### config.mk
export PLATFORM = ihp-sg13g2
export DESIGN_NAME = song_sequencer
export DESIGN_NICKNAME = d
export VERILOG_FILES = /design/src/rtl/song_sequencer.sv
export SDC_FILE = /design/constraint.sdc
export NUM_CORES = 1
export LEC_CHECK = 0
export BUFFER_PORTS_ARGS = -buffer_cell sg13g2_buf_2
export CORE_ASPECT_RATIO = 1.1
export CORE_MARGIN = 17
export CORE_UTILIZATION = 33
export CTS_BUF_LIST = sg13g2_buf_8
export CTS_CLUSTER_SIZE = 6
export DETAILED_ROUTE_END_ITERATION = 12
export PLACE_DENSITY_LB_ADDON = 0.25
export SLEW_MARGIN = 20
export SYNTH_ARGS = -nofsm -noshare
export SYNTH_HDL_FRONTEND = slang
export SYNTH_SLANG_ARGS = --single-unit
### constraint.sdc
create_clock -name i_Clk -period 1.7 [get_ports i_Clk]
set_clock_uncertainty 0.05 [all_clocks]
set_input_delay 0.085 -clock i_Clk [delete_from_list [all_inputs] [get_ports i_Clk]]
set_output_delay 0.085 -clock i_Clk [all_outputs]
set_load 0.01 [all_outputs]
### src/rtl/song_sequencer.sv
// Song sequencer: walks a song BRAM of {duration, note} words and drives the tone generator.
// Optional macro SONG_SEQ_NOTE_GAP_EN inserts GAP_TICKS cycles of silence after every note.
module song_sequencer #(
    parameter int TICKS_PER_BEAT = 3125000,
    parameter int ADDR_W         = 4,
    parameter int GAP_TICKS      = 312500
) (
    input  logic              i_Clk,
    input  logic              i_Rst,
    input  logic              i_Play,
    output logic [ADDR_W-1:0] o_ROM_Addr,
    input  logic [11:0]       i_ROM_Data,
    output logic [7:0]        o_Note,
    output logic              o_Note_Valid,
    output logic              o_Busy,
    output logic [2:0]        o_State
);

    localparam int TICK_W = (TICKS_PER_BEAT > 1) ? $clog2(TICKS_PER_BEAT) : 1;
    localparam logic [TICK_W-1:0] TICK_LAST = TICK_W'(TICKS_PER_BEAT - 1);

    typedef enum logic [2:0] {
        S_IDLE  = 3'd0,
        S_FETCH = 3'd1,
        S_LATCH = 3'd2,
        S_PLAY  = 3'd3
`ifdef SONG_SEQ_NOTE_GAP_EN
        , S_GAP = 3'd4
`endif
    } state_t;

    state_t              r_state;
    logic [TICK_W-1:0]   r_tick_cnt;
    logic [3:0]          r_beat_cnt;
    logic [ADDR_W-1:0]   r_addr;
    logic [7:0]          r_note;
    logic                r_note_valid;
    logic [3:0]          w_duration;
    logic                w_beat_end;

`ifdef SONG_SEQ_NOTE_GAP_EN
    localparam int GAP_W = (GAP_TICKS > 1) ? $clog2(GAP_TICKS) : 1;
    localparam logic [GAP_W-1:0] GAP_LAST = GAP_W'(GAP_TICKS - 1);
    logic [GAP_W-1:0]    r_gap_cnt;
`else
    // Silence length is irrelevant without the gap, but a nonsense value is still rejected.
    if (GAP_TICKS < 1) begin : g_bad_gap_ticks
        $error("GAP_TICKS must be at least 1");
    end
`endif

    if (TICKS_PER_BEAT < 1) begin : g_bad_ticks
        $error("TICKS_PER_BEAT must be at least 1");
    end

    assign w_duration = i_ROM_Data[11:8];
    assign w_beat_end = (r_tick_cnt == TICK_LAST);

    // Stop and reset share one path: IDLE always holds the cleared values, so
    // i_Play=0 while already idle is harmless.
    always_ff @(posedge i_Clk) begin
        r_note_valid <= 1'b0;
        if (i_Rst || !i_Play) begin
            r_state    <= S_IDLE;
            r_addr     <= '0;
            r_note     <= 8'h00;
            r_tick_cnt <= '0;
            r_beat_cnt <= 4'd0;
`ifdef SONG_SEQ_NOTE_GAP_EN
            r_gap_cnt  <= '0;
`endif
        end else begin
            case (r_state)
                S_IDLE: begin
                    r_state <= S_FETCH;
                end
                S_FETCH: begin
                    r_state <= S_LATCH;
                end
                S_LATCH: begin
                    if (w_duration != 4'd0) begin
                        r_note       <= i_ROM_Data[7:0];
                        r_note_valid <= 1'b1;
                        r_beat_cnt   <= w_duration;
                        r_tick_cnt   <= '0;
                        r_state      <= S_PLAY;
                    end else begin
                        r_addr  <= '0;
                        r_note  <= 8'h00;
                        r_state <= S_FETCH;
                    end
                end
                S_PLAY: begin
                    if (w_beat_end) begin
                        r_tick_cnt <= '0;
                        r_beat_cnt <= r_beat_cnt - 4'd1;
                        if (r_beat_cnt == 4'd1) begin
                            r_addr <= r_addr + ADDR_W'(1);
`ifdef SONG_SEQ_NOTE_GAP_EN
                            r_note    <= 8'h00;
                            r_gap_cnt <= '0;
                            r_state   <= S_GAP;
`else
                            r_state <= S_FETCH;
`endif
                        end
                    end else begin
                        r_tick_cnt <= r_tick_cnt + TICK_W'(1);
                    end
                end
`ifdef SONG_SEQ_NOTE_GAP_EN
                S_GAP: begin
                    if (r_gap_cnt == GAP_LAST) begin
                        r_gap_cnt <= '0;
                        r_state   <= S_FETCH;
                    end else begin
                        r_gap_cnt <= r_gap_cnt + GAP_W'(1);
                    end
                end
`endif
                default: begin
                    r_state <= S_IDLE;
                end
            endcase
        end
    end

    assign o_ROM_Addr   = r_addr;
    assign o_Note       = r_note;
    assign o_Note_Valid = r_note_valid;
    assign o_Busy       = (r_state != S_IDLE);
    assign o_State      = r_state;

endmodule

* Yosys cells after proc, flatten, opt, wreduce, memory -nomap -nowiden
Cells that the tools add are included.
** Storage, ports and cells
- Bits in registers :: 42
- Word-level logic and storage cells :: 46
- Output and inout port bits :: 17
- Input bits :: 15
** Cells by class
- Bitwise logic cells :: 1
- $add $sub $neg :: 3
- Reduce and logical (&&, ||, !) cells :: 11
- Multiplexer cells :: 16
- Equal/unequal tests :: 9
** Operators with widths (number)
- $mux W22 :: 2
- $pmux W22 S2 :: 1
- $add A22 B1 Y22 const B :: 1
- $eq A22 B22 Y1 const B :: 1
- $mux W4 :: 5
- $pmux W4 S2 :: 2
- $pmux W3 S4 :: 1
- $mux W8 :: 1
- $ne A2 B2 Y1 const B :: 4
- $eq A3 B2 Y1 const B :: 2
- $mux W3 :: 2
- $add A4 B1 Y4 const B :: 1
- $eq A4 B1 Y1 const B :: 1
- $reduce_and A2 Y1 :: 2
- $reduce_and A4 Y1 :: 1
- $reduce_bool A4 Y1 :: 1
- $sub A4 B1 Y4 const B :: 1
- $eq A3 B1 Y1 const B :: 1
- $logic_not A3 Y1 :: 1
- $reduce_and A3 Y1 :: 1
- $reduce_bool A3 Y1 :: 1
- $mux W2 :: 1
- $reduce_bool A2 Y1 :: 1
- $reduce_or A2 Y1 :: 1
- 4 further kinds :: 4

* Depth between registers and ports, before layout
Gate-level depths: netlist of run 1.
- Depth after elaboration :: 4
- Mapped depth :: 7
- Depth with buffers taken out :: 5

* Worst setup path before layout of run 1
No wires, ideal clock.
- Path kind :: register to register
- Start point :: register r_tick_cnt[6]
- End point :: register r_addr[3], in the netlist o_ROM_Addr[3]
- Path buffers :: 1
- Path slack :: 0.430 ns
- Period minus slack after synthesis :: 1.270 ns
- Setup time :: 0.125 ns
- Cell stages (with the launch flop) :: 7
- Arrival :: 1.095 ns
- Data required time :: 1.525 ns
- Path through :: dfrbpq_1 > or4_1 > nor4_2 > nand4_1 > buf_4 > or3_1 > a21oi_1
** Between the ends
- Cells in the longest elaborated chain, start to end :: 3
** Ends and longest elaborated chain
- start: declaration :: line 33 : logic [TICK_W-1:0] r_tick_cnt;
- start signal: assignment :: line 108 : r_tick_cnt <= r_tick_cnt + TICK_W'(1);
- $eq A22 B22 Y1 :: line 57 : assign w_beat_end = (r_tick_cnt == TICK_LAST);
- $ne A2 B2 Y1 (no line)
- $reduce_and A4 Y1 (no line)
- end signal: assignment :: line 98 : r_addr <= r_addr + ADDR_W'(1);
- end: declaration :: line 35 : logic [ADDR_W-1:0] r_addr;
No other way between the ends.
A chain may end at the register's enable or synchronous reset.

* Worst setup path in the final report of run 1
- Start point :: register r_tick_cnt[1]
- End point :: register r_addr[3], in the netlist o_ROM_Addr[3]
The elaborated chain is that of the path after synthesis.

==> results of run 1 <==
-- cells in the mapped netlist, types with 4 or more instances --
| library cell | instances |
|---|---|
| a21oi_1 | 24 |
| a22oi_1 | 16 |
| and2_1 | 4 |
| and3_1 | 4 |
| buf_1 | 7 |
| dfrbpq_1 | 41 |
| inv_1 | 20 |
| nand2_1 | 14 |
| nand3_1 | 20 |
| nand3b_1 | 6 |
| nand4_1 | 14 |
| nor2_1 | 22 |
| nor3_1 | 5 |
| nor4_1 | 5 |
| nor4_2 | 5 |
| o21ai_1 | 17 |
| xnor2_1 | 4 |
-- through the flow --
step / instance area [µm²] / util [%]
finish: 4959 / 41.22
global route: 4959 / 41.22
CTS: 4959 / 41.22
detailed placement: 4708 / 39.14
global placement: 4708 / 39.14
floorplan: 4404 / -
-- path summary, 6_finish.rpt --
path                    to  slack, ns  depth (start not counted)     startpoint
max          o_ROM_Addr[3]       0.20                          6  r_tick_cnt[1]
min              o_Note[0]       0.03                          3  i_ROM_Data[0]
max reg2reg  o_ROM_Addr[3]       0.20                          6  r_tick_cnt[1]
min reg2reg      o_Note[0]       0.26                          2      o_Note[0]
-- final cells by class --
class,count,share of cell area (%)
tie,42,6.147
timing repair buffer,49,8.306
clock buffer,9,4.281
clock inverter,7,0.7684
multi-input combinational,184,37.80
sequential,41,40.50
inverter,20,2.195
-- power by group --
group | total (W) | internal, W | switching, W
clock | 0.000679 | 0.000401 | 0.000278
combinational | 0.0000619 | 0.0000197 | 0.0000422
sequential | 0.00131 | 0.00131 | 0.00000359
total | 0.00206 | 0.00173 | 0.000324
-- flip-flops by register name (all words and copies together), names as in the netlist --
signal,flops
o_Note,8
o_Note_Valid,1
o_ROM_Addr,4
o_State,2
r_beat_cnt,4
r_tick_cnt,22
-- kinds of logic after synthesis --
logic type,Yosys count
AO/OA/AOI/OAI,61
XOR/XNOR,7
buffers and inverters,31
flip-flops,41
multiplexers,2
other,2
AND/OR/NAND/NOR,114
-- worst max-delay path: cells and delay by family, from the launching register on --
kind	cells	cell delay (ns)
simple gates	4	0.83
flops	1	0.26
buf+inv	1	0.17
compound gates	1	0.07
-- layer usage --
metal	routed length [µm]	part of all wire, %
Metal5	0	0
Metal4	121	1.5
Metal3	3690	47
Metal2	4090	52
==> reports/qor.csv, run 1 <==
metric;value;unit
Slew @ Worst Pin;0.4083;ns
post-synth top area cell;dfrbpq_1;
RSZ-0062 raised after global routing;false;
part of the cycle the worst path needs;88.39;%
Worst Path Arrival;1.51;ns
CP Capture Type;register;
Relative slew margins;83.72;%
FF+latch count, synth;41;
DR WL/cell;22.45;µm
Min Hold Slack;0.03331;ns
slowest cell delay on critical path;0.26;ns
status;completed;
DRC;0;
fmax;665.5;MHz
TritonCTS clock tree;built;
die height;151.1;µm
Routed Antenna Nets;0;
Pleak;453.8;nW
mux contribution to synthesized area;0.8824;%
GRT Total Usage;5.548;%
compound-cell area share of the yosys netlist;14.59;%
ranking of synthesized cells by area;dfrbpq_1, a21oi_1, nand3_1, a22oi_1, nor2_1;
# Max-Cap Violations;0;
PD cells;414.7;nW/µm²
max-fanout violation count;0;
grt Metal2 use;13.95;%
CTS hold repair buffers;0;
Max VDD drop;5.244;mV
vias in the first global route;2143;
Pre-Repair DR Iteration Count;4;
fin. max-slew vios;0;
WL final;7902;µm
fraction of layout cells with a size suffix above 1;13.07;%
Syn Area/Cell;15.94;µm²
global route overflow;0;
most frequent cells in the layout;dfrbpq_1, tiehi, buf_2, inv_1, a21oi_1;
Core ar.;12030;µm²
register area;2009;µm²
htree depth;3;
crit path cell chain;nand3_1 > nor4_2 > nand4_1 > buf_1 > or3_1 > a21oi_1;
area grow syn2layout;20.56;%
hpwl dp;5968;µm
first-pass GRT wire length;13020;µm
die area;21220;µm²
Critical Path RT;1.70;ns
initial antenna violation count;0;
critical path startpoint category;register;
GR Util Metal3;8.881;%
Synth warnings;1;
DR iter-0 viols;160;
global placement routability congestion;0.5006;
clock latency on the worst-skew pair;0.18;ns
Distinct cells, synth;33;
CTS clock-pin slew for the worst setup and hold paths;0.03;ns
vias;2056;
GR peak layer;Metal2;
# nets final;362;
PortBufs;30;
post-synth top area share;48.84;%
Die W;140.5;µm
n_diodes;0;
Synth Flop Type;dfrbpq_1;
Metal4 Use GR;0;%
post-synthesis cell area;4113;µm²
multi-input combinational cell area;1874;µm²
minimum clock period;1.503;ns
critical path's slowest cell;dfrbpq_1;
Layout fillers;782;
worst-path fanout max;8;
Well-Tap Cells;0;
final worst slack;0.1974;ns
final std cells w/o fill;352;
Hold Crit Class;in -> reg;
Cell Count Post-Placement;336;
post-synthesis sequential area ratio;48.84;%
Num CTS Buffers;9;
total negative setup slack;0;ns
post-cts repair resize count;0;
post-CTS setup repair buffer count;0;
critical path type;reg -> reg;
combinational family with the most area after synthesis;simple AND/OR/NAND/NOR gates;
largest net degree at the start of global routing;9;
final hold violations;0;
total power;0.002056;W
Simple-Gate Fraction of Synth Area;27.62;%
initial core utilization;34.19;%
Clock Sinks;41;
CTS Root Cell;buf_8;
CTS max path bufs;2;
num rows;30;
final setup fails;0;
# IOs;32;
Place WS;0.2154;ns
Synth Instances;258;
area share of xor/xnor cells in the synthesized design;2.471;%
Via-to-Cell Ratio;5.841;
(Power assumes the default switching activity.)
==> run 2: changes to the inputs <==
clock period = 1.23 ns   (was 1.7 ns; I/O delays follow)
==> run 2 against run 1 <==
Effect of this change: the flow now finishes with violations (negative setup slack); sequential power is 38% higher; register-to-register slack worse by 0.21 ns; worst hold slack worse by 0.024 ns; die area unchanged; via count grew 7.7%; power grew 38%; cell count is 15% higher; worst setup slack worse by 0.21 ns; fmax rose by 21%; first-iteration DRC count up 18%; critical path depth is 1 higher; critical endpoint is now o_ROM_Addr[1]; largest cell class unchanged.
==> reports/qor.csv, run 2 (synthesis results as in run 1) <==
metric;value;unit;change
crit path cell chain;nand3_1 > nor4_2 > nand4_1 > buf_4 > buf_1 > o21ai_1 > a21oi_1;;
final hold violations;0;;unchanged
critical path's slowest cell;dfrbpq_1;;
vias;2214;;+7.7%
CP Capture Type;register;;
CTS hold repair buffers;0;;unchanged
status;complete, but fails checks;;
grt Metal2 use;14.20;%;+0.25 points
Slew @ Worst Pin;0.3074;ns;-0.1010 ns
die area;21220;µm²;unchanged
reg2reg start;r_tick_cnt[10];;
critical path startpoint category;register;;
# Max-Cap Violations;0;;unchanged
initial antenna violation count;0;;unchanged
first-pass GRT wire length;13560;µm;+4.2%
Via-to-Cell Ratio;5.480;;-6.2%
DRC;0;;unchanged
Layout fillers;763;;-2.4%
Worst Path Arrival;1.24;ns;-0.27 ns
global route overflow;0;;unchanged
largest net degree at the start of global routing;9;;unchanged
max-fanout violation count;0;;unchanged
n_diodes;0;;unchanged
DR iter-0 viols;188;;+18%
clock latency on the worst-skew pair;0.18;ns;about the same
area grow syn2layout;33.48;%;
TritonCTS clock tree;built;;
R2R depth;7;;+1
max FFs per register;22;;unchanged
fin. max-slew vios;0;;unchanged
failing checks;negative setup slack;;
CTS clock-pin slew for the worst setup and hold paths;0.03;ns;about the same
htree depth;3;;unchanged
WL final;8312;µm;+5.2%
Num CTS Buffers;9;;unchanged
initial core utilization;34.19;%;unchanged
num rows;30;;unchanged
worst-path fanout max;8;;unchanged
register-to-register setup slack;-0.008;ns;-0.21 ns
minimum clock period;1.238;ns;-0.2645 ns
final worst slack;-0.008033;ns;-0.2055 ns
most frequent cells in the layout;buf_1, buf_2, tiehi, dfrbpq_1, inv_1;;
Hold Crit Class;in -> reg;;
WHS Path Cells;3;;unchanged
Relative slew margins;87.74;%;+4.0 points
hpwl dp;6286;µm;+5.3%
Clock Sinks;41;;unchanged
# nets final;414;;+14%
PortBufs;30;;unchanged
Metal4 Use GR;0.2696;%;+0.27 points
RSZ-0062 raised after global routing;true;;
critical path type;reg -> reg;;
Routed Antenna Nets;0;;unchanged
PD cells;516.8;nW/µm²;+25%
Core ar.;12030;µm²;unchanged
most common cell after layout, fill and taps aside;buf_1;;
CTS Root Cell;buf_8;;
hold endpoint;o_Note[0];;
part of the cycle the worst path needs;100.7;%;+12 points
fmax;807.7;MHz;+21%
Well-Tap Cells;0;;unchanged
vias in the first global route;2259;;+5.4%
# IOs;32;;unchanged
DR WL/cell;20.57;µm;-8.4%
fraction of layout cells with a size suffix above 1;19.80;%;+6.7 points
total power;0.002838;W;+38%
GRT Total Usage;5.702;%;+0.15 points
Biggest register;r_tick_cnt;;
total negative setup slack;-0.02264;ns;-0.02264 ns
CTS max path bufs;2;;unchanged
Die W;140.5;µm;unchanged
slowest cell delay on critical path;0.22;ns;-0.04 ns
register area;2014;µm²;+0.27%
die height;151.1;µm;unchanged
global placement routability congestion;0.5190;;+3.7%
GR Util Metal3;9.032;%;+0.15 points
multi-input combinational cell area;1934;µm²;+3.2%
Pleak;423.0;nW;-6.8%
final setup fails;4;;+4
Critical Path RT;1.23;ns;-0.47 ns
Reg-to-Reg End;o_ROM_Addr[1];;
Max VDD drop;4.279;mV;-18%
Hold Crit Start;i_ROM_Data[0];;
Pre-Repair DR Iteration Count;4;;unchanged
Util after Layout;45.64;%;+4.4 points
GR peak layer;Metal2;;
==> run 2: worst max path at each step <==
stage,start,endpoint,depth (start not counted)
after global routing,r_tick_cnt[0],o_ROM_Addr[1],8
after CTS,r_tick_cnt[0],o_ROM_Addr[3],7
final,r_tick_cnt[10],o_ROM_Addr[1],7
after floorplan,r_tick_cnt[10],r_tick_cnt[18],5
after detailed placement,r_tick_cnt[10],r_tick_cnt[18],6
after global placement,r_tick_cnt[11],r_tick_cnt[18],6
==> run 2: area by class of cell <==
class                           instances  share of cell area, %
Sequential cell                        41                  36.68
Clock inverter                          7                 0.6940
Inverter                               20                  1.983
Timing Repair Buffer                  101                  15.99
Multi-Input combinational cell        184                  35.23
Clock buffer                            9                  3.866
Tie cell                               42                  5.552
==> run 2: power by group <==
group          switching (W)  internal, W
clock network       0.000374     0.000554
registers         0.00000183      0.00181
logic              0.0000612    0.0000333
==> run 2: metrics by stage <==
stage | setup slack [ns] | instances | cell area [µm²] | hold slack [ns]
2_1_floorplan | 0.004065 | 298 | 4404 | 0.1223
3_3_place_gp | -0.08776 | 373 | 5028 | 0.1867
3_5_place_dp | -0.07818 | 373 | 5028 | 0.1910
4_1_cts | -0.02276 | 396 | 5383 | 0.002469
5_1_grt | -0.1549 | 404 | 5490 | 0.002678
6_report | -0.008033 | 404 | 5490 | 0.009801
==> run 2: worst max-delay path: cells and delay by family (launching register included) <==
kind	cells	cell delay (ns)
compound gates	2	0.15
buf+inv	2	0.20
simple gates	3	0.50
flops	1	0.22
==> run 2: per-layer routing <==
metal / part of all wire, % / vias up / wire length (µm)
Metal3: 46 / 46 / 3801
Metal5: 0 / - / 0
Metal4: 2.9 / 0 / 242
Metal1: - / 1209 / -
Metal2: 51 / 959 / 4268
==> run 2: what timing repair did <==
action                     CTS  global route
setup buffers                7             8
cloned                       0             0
pin swaps                   12             4
setup endpoints to repair   16            27
resized for setup           12            11
==> run 3: changes to the inputs <==
==> constraint.sdc (replaced) <==
create_clock -name i_Clk -period 1.23 [get_ports i_Clk]
set_clock_uncertainty 0.05 [all_clocks]
set_input_delay 0.246 -clock i_Clk [delete_from_list [all_inputs] [get_ports i_Clk]]
set_output_delay 0.246 -clock i_Clk [all_outputs]
set_load 0.01 [all_outputs]
==> run 3 against run 2 <==
Effect of this change: the run still ends with negative setup slack unresolved; largest power group unchanged; sequential share of layout area is 1.1 points lower; power hardly changed; largest cell class unchanged; flip-flop and latch count stayed put; worst hold slack better by 0.19 ns.
==> reports/qor.csv, run 3 (synthesis results as in run 1) <==
metric;value;unit;change
Core ar.;12030;µm²;unchanged
global placement routability congestion;0.5168;;-0.42%
Pleak;420.5;nW;-0.60%
fraction of layout cells with a size suffix above 1;21.77;%;+2.0 points
PD cells;501.0;nW/µm²;-3.1%
Critical Path RT;1.23;ns;about the same
Routed Antenna Nets;0;;unchanged
Metal4 WL;163;µm;-33%
final worst slack;-0.01966;ns;-0.01162 ns
die height;151.1;µm;unchanged
final setup fails;7;;+3
final std cells w/o fill;418;;+3.5%
total negative setup slack;-0.07069;ns;-0.04805 ns
initial antenna violation count;0;;unchanged
htree depth;3;;unchanged
largest net degree at the start of global routing;9;;unchanged
area grow syn2layout;37.72;%;
Clock Sinks;41;;unchanged
n_diodes;0;;unchanged
DR iter-0 viols;144;;-23%
Pre-Repair DR Iteration Count;4;;unchanged
PortBufs;30;;unchanged
# Max-Cap Violations;0;;unchanged
# IOs;32;;unchanged
clock latency on the worst-skew pair;0.17;ns;about the same
Metal3 routed wirelength;3838;µm;+0.97%
worst-path fanout max;8;;unchanged
critical path startpoint category;register;;
CTS hold repair buffers;0;;unchanged
CTS clock-pin slew for the worst setup and hold paths;0.03;ns;about the same
Hold Crit Class;in -> reg;;
Worst Path Arrival;1.25;ns;about the same
Place WS;-0.04618;ns;+0.03199 ns
GRT Total Usage;5.697;%;about the same
most frequent cells in the layout;buf_1, buf_2, tiehi, dfrbpq_1, inv_1;;
hpwl dp;6346;µm;+0.96%
CP Capture Type;register;;
Via-to-Cell Ratio;5.490;;+0.19%
max FFs per register;22;;unchanged
Max VDD drop;4.766;mV;+11%
minimum clock period;1.250;ns;+0.01162 ns
most common cell after layout, fill and taps aside;buf_1;;
# nets final;428;;+3.4%
TritonCTS clock tree;built;;
fin. max-slew vios;0;;unchanged
wl on Metal2;4406;µm;+3.2%
Cell Count Post-Placement;389;;+4.3%
global route overflow;0;;unchanged
critical path type;reg -> reg;;
total power;0.002838;W;about the same
Well-Tap Cells;0;;unchanged
num rows;30;;unchanged
CTS Root Cell;buf_8;;
Layout fillers;740;;-3.0%
part of the cycle the worst path needs;101.6;%;+0.94 points
max-fanout violation count;0;;unchanged
status;complete, but fails checks;;
Num CTS Buffers;9;;unchanged
WL final;8408;µm;+1.2%
vias in the first global route;2296;;+1.6%
Biggest register;r_tick_cnt;;
RSZ-0062 raised after global routing;true;;
failing checks;negative setup slack;;
DR WL/cell;20.11;µm;-2.2%
final hold violations;0;;unchanged
initial core utilization;34.19;%;unchanged
vias;2295;;+3.7%
Slew @ Worst Pin;0.2920;ns;-0.01541 ns
Die W;140.5;µm;unchanged
Relative slew margins;88.36;%;+0.61 points
DRC;0;;unchanged
first-pass GRT wire length;13490;µm;-0.53%
die area;21220;µm²;unchanged
fmax;800.2;MHz;-0.93%
CTS max path bufs;2;;unchanged
highest metal used;Metal4;;
[run 3: cell types whose count changed in the layout (fill, tap and decap cells not counted), moves of 2 or more]
cell    previous run  this run
buf_1             49        57
buf_2             46        51
nor2_1            21        18
nor2_2             1         4
buf_8             11        13
nor4_1             3         1
nor4_2             7         9
[run 3: per-layer routing]
| metal | up-vias | track usage (%) |
|---|---|---|
| Metal1 | 1239 | - |
| Metal2 | 1019 | 14.11 |
| Metal3 | 37 | 9.282 |
| Metal4 | 0 | 0 |
| Metal5 | - | 0 |
[run 3: layout make-up]
class	instances	area, µm²	area share, %
sequential	41	2014	35.55
multi-input combinational	184	1972	34.82
timing repair buffer	115	1014	17.91
tie	42	304.8	5.381
clock buffer	9	212.3	3.748
inverter	20	108.9	1.922
clock inverter	7	38.10	0.6726
[run 3: timing repair]
action                     in CTS  in global routing
setup endpoints to repair      13                 25
gates resized for setup         8                 23
setup buffers                   7                  7
cloned                          0                  0
pin swaps                      19                 24
[run 3: final timing paths]
check	startpoint	to	slack, ns	cells past startpoint
worst max-delay path	r_tick_cnt[11]	r_tick_cnt[18]	-0.02	7
worst max register to register	r_tick_cnt[11]	r_tick_cnt[18]	-0.02	7
worst min register to register	o_State[0]	o_State[0]	0.24	1
worst min-delay path	i_ROM_Data[1]	o_Note[1]	0.20	3
[run 3: where the power goes]
group	switching (W)	total (W)	internal, W
clock network	0.000364	0.000919	0.000554
registers	0.00000273	0.00182	0.00181
logic	0.0000637	0.000103	0.0000395
total	0.000431	0.00284	0.00241
[run 3: through the flow]
stage	util [%]	hold WS (ns)	cell area, µm²
2_1_floorplan	-	0.2355	4404
3_3_place_gp	43.06	0.2370	5180
3_5_place_dp	43.06	0.2366	5180
4_1_cts	45.90	0.1858	5521
5_1_grt	47.09	0.1838	5665
6_report	47.09	0.1999	5665
[run 3: critical path, cell delays in order (launching register included)]
cell and delay, ns:
dfrbpq_2 0.20, nand4_1 0.15, buf_2 0.13, nor4_2 0.15, buf_2 0.15, nand4_1 0.12, xor2_1 0.12, nor2_1 0.05
